==> src/rtl/tlul_scratch_mem.sv <==
// rtl/tlul_scratch_mem.sv - TL-UL device scratch memory with configurable response latency; optional macro TLUL_SCRATCH_TXN_CNT_EN
package tlul_pkg;

    localparam logic [2:0] PutFullData    = 3'h0;
    localparam logic [2:0] PutPartialData = 3'h1;
    localparam logic [2:0] Get            = 3'h4;

    localparam logic [2:0] AccessAck      = 3'h0;
    localparam logic [2:0] AccessAckData  = 3'h1;

    typedef struct packed {
        logic        a_valid;
        logic [2:0]  a_opcode;
        logic [1:0]  a_size;
        logic [7:0]  a_source;
        logic [31:0] a_address;
        logic [3:0]  a_mask;
        logic [31:0] a_data;
        logic        d_ready;
    } tl_h2d_t;

    typedef struct packed {
        logic        d_valid;
        logic [2:0]  d_opcode;
        logic [2:0]  d_param;
        logic [1:0]  d_size;
        logic [7:0]  d_source;
        logic [7:0]  d_sink;
        logic [31:0] d_data;
        logic        d_error;
        logic        a_ready;
    } tl_d2h_t;

endpackage

module tlul_scratch_mem
    import tlul_pkg::*;
#(
    parameter int unsigned Depth    = 64,
    parameter logic [31:0] BaseAddr = 32'h0000_0000,
    parameter int unsigned Latency  = 0
) (
    input  logic    clk_i,
    input  logic    rst_i,
    input  tl_h2d_t tl_i,
    output tl_d2h_t tl_o
);

    localparam int          IW   = $clog2(Depth);
    localparam logic [31:0] SPAN = 32'(4 * Depth);

    typedef enum logic [1:0] {IDLE, WAIT, RESP} state_e;

    state_e      state;
    logic [3:0]  wait_cnt;
    logic [2:0]  req_opcode;
    logic [31:0] req_address;
    logic [1:0]  req_size;
    logic [7:0]  req_source;
    logic [31:0] req_data;
    logic [3:0]  req_mask;
    logic [31:0] d_data_q;
    logic        d_error_q;
    logic [31:0] mem [Depth];

    logic          a_ready;
    logic          accept;
    logic          is_get;
    logic          is_write;
    logic          opcode_ok;
    logic          above_base;
    logic          mem_hit;
    logic          cnt_hit;
    logic          req_err;
    logic [31:0]   offset;
    logic [IW-1:0] word_idx;
    logic [31:0]   cnt_rd;
    logic [3:0]    byte_en;
    logic          unused_req;

    // Captured address/data/mask are kept for observability only.
    assign unused_req = ^{req_address, req_data, req_mask};

    assign a_ready    = (state == IDLE) && !rst_i;
    assign accept     = tl_i.a_valid && a_ready;
    assign is_get     = tl_i.a_opcode == Get;
    assign is_write   = (tl_i.a_opcode == PutFullData) || (tl_i.a_opcode == PutPartialData);
    assign opcode_ok  = is_get || is_write;
    assign above_base = tl_i.a_address >= BaseAddr;
    assign offset     = tl_i.a_address - BaseAddr;
    assign mem_hit    = above_base && (offset < SPAN);
    assign word_idx   = offset[IW+1:2];
    assign byte_en    = (tl_i.a_opcode == PutFullData) ? 4'hf : tl_i.a_mask;
    assign req_err    = !(mem_hit || cnt_hit)
                      || (tl_i.a_address[1:0] != 2'b00)
                      || (tl_i.a_size > 2'd2)
                      || !opcode_ok
                      || ((tl_i.a_opcode == PutFullData) && (tl_i.a_size == 2'd2)
                          && (tl_i.a_mask != 4'hf));

`ifdef TLUL_SCRATCH_TXN_CNT_EN
    logic [31:0] txn_cnt;

    assign cnt_hit = above_base && (offset == SPAN);
    assign cnt_rd  = txn_cnt;

    // Count completed D handshakes; an error-free write to the counter word clears it at acceptance.
    always_ff @(posedge clk_i or posedge rst_i) begin
        if (rst_i) begin
            txn_cnt <= 32'd0;
        end else if (accept && is_write && cnt_hit && !req_err) begin
            txn_cnt <= 32'd0;
        end else if ((state == RESP) && tl_i.d_ready) begin
            txn_cnt <= txn_cnt + 32'd1;
        end
    end
`else
    assign cnt_hit = 1'b0;
    assign cnt_rd  = 32'd0;
`endif

    // Byte-masked memory write at the acceptance edge; contents survive reset.
    always_ff @(posedge clk_i) begin
        if (accept && is_write && mem_hit && !req_err) begin
            for (int b = 0; b < 4; b++) begin
                if (byte_en[b]) begin
                    mem[word_idx][8*b +: 8] <= tl_i.a_data[8*b +: 8];
                end
            end
        end
    end

    // Request/response FSM: accept in IDLE, optional wait, hold response until d_ready.
    always_ff @(posedge clk_i or posedge rst_i) begin
        if (rst_i) begin
            state       <= IDLE;
            wait_cnt    <= 4'd0;
            req_opcode  <= 3'd0;
            req_address <= 32'd0;
            req_size    <= 2'd0;
            req_source  <= 8'd0;
            req_data    <= 32'd0;
            req_mask    <= 4'd0;
            d_data_q    <= 32'd0;
            d_error_q   <= 1'b0;
        end else begin
            case (state)
                IDLE: begin
                    if (accept) begin
                        req_opcode  <= tl_i.a_opcode;
                        req_address <= tl_i.a_address;
                        req_size    <= tl_i.a_size;
                        req_source  <= tl_i.a_source;
                        req_data    <= tl_i.a_data;
                        req_mask    <= tl_i.a_mask;
                        d_error_q   <= req_err;
                        d_data_q    <= (req_err || !is_get) ? 32'd0
                                     : (cnt_hit ? cnt_rd : mem[word_idx]);
                        wait_cnt    <= (Latency > 0) ? 4'(Latency - 1) : 4'd0;
                        state       <= (Latency > 0) ? WAIT : RESP;
                    end
                end
                WAIT: begin
                    if (wait_cnt == 4'd0) begin
                        state <= RESP;
                    end else begin
                        wait_cnt <= wait_cnt - 4'd1;
                    end
                end
                RESP: begin
                    if (tl_i.d_ready) begin
                        state <= IDLE;
                    end
                end
                default: state <= IDLE;
            endcase
        end
    end

    // Drive the D channel straight from the captured request and response registers.
    always_comb begin
        tl_o          = '0;
        tl_o.a_ready  = a_ready;
        tl_o.d_valid  = state == RESP;
        tl_o.d_opcode = (req_opcode == Get) ? AccessAckData : AccessAck;
        tl_o.d_param  = 3'd0;
        tl_o.d_size   = req_size;
        tl_o.d_source = req_source;
        tl_o.d_sink   = req_source;
        tl_o.d_data   = d_data_q;
        tl_o.d_error  = d_error_q;
    end

endmodule
==> config.mk <==
export PLATFORM = ihp-sg13g2
export DESIGN_NAME = tlul_scratch_mem
export DESIGN_NICKNAME = d
export VERILOG_FILES = /design/src/rtl/tlul_scratch_mem.sv
export SDC_FILE = /design/constraint.sdc
export NUM_CORES = 2
export LEC_CHECK = 0
export BUFFER_PORTS_ARGS = -buffer_cell sg13g2_buf_2
export CAP_MARGIN = 20
export CORE_MARGIN = 20
export CORE_UTILIZATION = 62
export DETAILED_ROUTE_END_ITERATION = 12
export GPL_ROUTABILITY_DRIVEN = 0
export PLACE_DENSITY = 0.79
export SLEW_MARGIN = 20
export SYNTH_ARGS = -nofsm -noshare
export SYNTH_HDL_FRONTEND = slang
export SYNTH_SLANG_ARGS = --single-unit
==> constraint.sdc <==
create_clock -name clk_i -period 2.2 [get_ports clk_i]
set_clock_uncertainty 0.2 [all_clocks]
set_input_delay 0.44 -clock clk_i [delete_from_list [all_inputs] [get_ports clk_i]]
set_output_delay 0.44 -clock clk_i [all_outputs]
set_load 0.02 [all_outputs]
==> run metrics <==
Yosys cell types=38; Initial DRC Count=5,700; total power=just over 90 mW; cells along the critical path=dlygate4sd3_1, buf_2, a21o_1, a21o_1, nor3_2, buf_8, buf_8, buf_1, nand3_1, buf_8, nor2_1, buf_8, mux2_1; P_leak=roughly 6300 nW; count of input and output buffers=138; number of remaining DRC errors=0; Worst Setup SP=tl_i[77]; Worst path max stage delay=0.36 ns; CTS buffer count=343; vias per cell=around 6.6; GRT busiest layer=Metal2; maximum number of pins on one net before global-route repair=17; total number of yosys warnings=1; Pins Over Slew Limit=0; dominant synthesized flop cell=dfrbpq_1; Metal4 wire len=roughly 33,000 um; reg-to-reg startpoint=state[1]$_DFFE_PP0P_; failing checks=fanout limit, setup timing; Initial Utilization=a little over three fifths; worst r2r dst=mem[7][16]$_DFFE_PP_; fraction of layout cells with a size suffix above 1=15.4%; GRT overflow=0; fmax=between 400 and 500 MHz; clock buffer depth=4; Worst-Skew Late Latency=approximately 0.45 ns; Simple-Gate Fraction of Synth Area=under 10%; family with the most delay on the worst path=buffers and inverters; mux contribution to synthesized area=between 20% and 30%; Global Route Usage Sum=about 17%; post-route cell area=~230,000 um^2; Core ar.=just under 300,000 um^2; min Tclk post-route=2.28 ns; Metal3 wire length=between 200,000 and 250,000 um; CP Depth=13; first-pass GRT wire length=646,000 um; Top-Level Pins=around 140; WL Metal2=between 200,000 and 250,000 um; Initial DRT Pass Iterations=5; Worst-Margin Slew=0.419 ns; post-synthesis xor/xnor area fraction=0%; outcome=finished, violations left; FP Rows=roughly 140; n_diodes=0; Compound-Gate Fraction of Synth Area=under 10%; Buf/Inv on CP=7; CP startpoint kind=input port; die height=slightly below 600 um; Die Footprint=between 300,000 and 400,000 um^2; end of the worst hold path=d_error_q$_DFFE_PP0P_; Synth area leaders=dfrbpq_1 (56%), mux2_1 (24%), buf_8 (3.6%), a22oi_1 (2.8%), a221oi_1 (1.6%); Hold Vio Cnt, Final=0; grt Metal2 use=between 30% and 40%; Slowest cell on crit path=dlygate4sd3_1; cell count after synthesis=between 7,000 and 8,000; worst hold stages=2; CP most frequent cell=buf_8; total number of vias=between 70,000 and 80,000; max-fanout violation count=1; Critical Path AT=between 2 and 2.5 ns; Placed Area=209,000 um^2; dpl hpwl=between 300,000 and 400,000 um; wire length per cell=~42 um; largest family of logic cells by synthesized area=multiplexers; initial antenna violation count=1; die width=roughly 590 um; syn_area_per_cell=24.4 um^2; Peak supply drop=around 23 mV; Final #Nets=10,900; Tcrit/Tclk final=104%; placed cell count=around 10,000; Slew HR=83.3%; final setup fails=137; synthesized area=between 150,000 and 200,000 um^2; reg2reg path depth=12; hold_sp=d_error_q$_DFFE_PP0P_; ANT nets after route=0; Reg clk slew, reported paths=roughly 0.02 ns; Pwr Density=between 400 and 500 nW/um^2; Place WS=-0.680 ns; area leader, netlist=dfrbpq_1; post-synth top area share=55.7%; MaxCap Viol Count=0; filler-free cell count of the finished design=~11,000; clock sinks=roughly 2,100; Area growth syn-to-layout=22.7%; final worst slack=-0.0815 ns; H-tree levels=6; largest fanout on the critical path=8; Well Taps=0; number of synthesized register bits=approximately 2,100; Metal4 usage=1.83%; number of global-route vias before repair=around 74,000; CTS tree=built; Crit. End Element=register; worst hold path type=reg2reg; Crit Path Class=in2reg; R2R setup slack=approximately 0.070 ns; GR Metal3 Demand/Resource=a little over a quarter; Root Driver=buf_16; Seq/Total Area, Yosys=a little under three fifths; Total Wirelength=about 460,000 um; worst path required time=roughly 2.3 ns
==> how the worst max path moves through the flow <==
stage	end	slack [ns]
floorplan	mem[38][0]$_DFFE_PP_	0.24
global placement	d_data_q[3]$_DFFE_PP0P_	-0.65
detailed placement	d_data_q[3]$_DFFE_PP0P_	-0.68
CTS	mem[48][17]$_DFFE_PP_	0.05
global route	mem[0][20]$_DFFE_PP_	-0.02
finish	mem[7][16]$_DFFE_PP_	-0.08
==> registers in the layout, summed over array words and instances, names as in the netlist <==
signal and cells:
req_source 8, req_size 2, mem 2048, state 1, d_error_q 1, d_data_q 32, req_opcode 3
==> repair_timing <==
action / CTS / global route
setup buffers: 0 / 3
endpoints found under the hold margin: 87 / 4
hold buffers: 38 / 2
pin swaps: 0 / 2
resized for setup: 1 / 1
setup endpoints to repair: 1 / 173
==> layer usage <==
layer / vias to the layer above / part of all wire, %
Metal1: 33800 / -
Metal2: 34800 / 49
Metal3: 3186 / 44
Metal4: 93 / 7.1
Metal5: - / 0.31
==> final cells by class <==
type,instances,area [um^2]
clock buffers,361,16400
inverters,13,72.6
clock inverters,1,5.44
multi-input cells,4531,67800
fillers,10400,68400
repair buffers,1814,24300
flip-flops and latches,2095,103000
tie cells,2053,14900
==> worst reg2reg max path: cells and delay by family (launching register included) <==
| family | cells | stage delay [ns] |
|---|---|---|
| simple gates | 5 | 0.69 |
| buf+inv | 5 | 0.59 |
| flops | 1 | 0.20 |
| mux | 1 | 0.17 |
| compound gates | 1 | 0.16 |
==> stage by stage <==
step                      hold slack (ns)  util [%]  TNS, ns
final                               0.104      76.8    -3.58
after global placement             0.0814      71.0  -399.39
after floorplan                    0.0632         -        0
after detailed placement           0.0998      71.0  -418.00
after global routing              0.00652      76.8   -0.331
after CTS                        0.000277      76.7        0
==> power breakdown <==
group,internal (mW),switching [mW]
Sequential,51.7,0.0233
Combinational,1.22,2.33
Clock,23.9,11.9
==> Yosys cell counts, drive strengths merged (18+ instances only) <==
| master | n |
|---|---|
| dfrbpq | 2095 |
| nor3 | 18 |
| a21oi | 150 |
| and2 | 49 |
| a22oi | 483 |
| nor2 | 220 |
| mux4 | 73 |
| buf | 922 |
| o21ai | 272 |
| a221oi | 204 |
| nand2b | 58 |
| a21o | 35 |
| nand3 | 70 |
| nand2 | 345 |
| mux2 | 2459 |
==> kinds of logic after synthesis <==
logic type	count (synthesis)
flops	2095
buf+inv	935
other cells	2
mux	2532
compound gates	1144
simple gates	855
==> layout by cell type, fill, tap and decap left out, types with 58 or more instances in the layout <==
master       n
buf_1      715
a22oi_1    483
nand2_2    150
mux4_1      73
o21ai_1    272
nand2_1    195
buf_2      419
a221oi_1   204
nand3_1     70
a21oi_1    149
buf_4      121
nor2_2      92
dfrbpq_1  2095
buf_16     391
mux2_1    2459
tiehi     2048
nand2b_1    58
buf_8      489
nor2_1     128
Note: power is estimated with default switching activity, not from simulation.
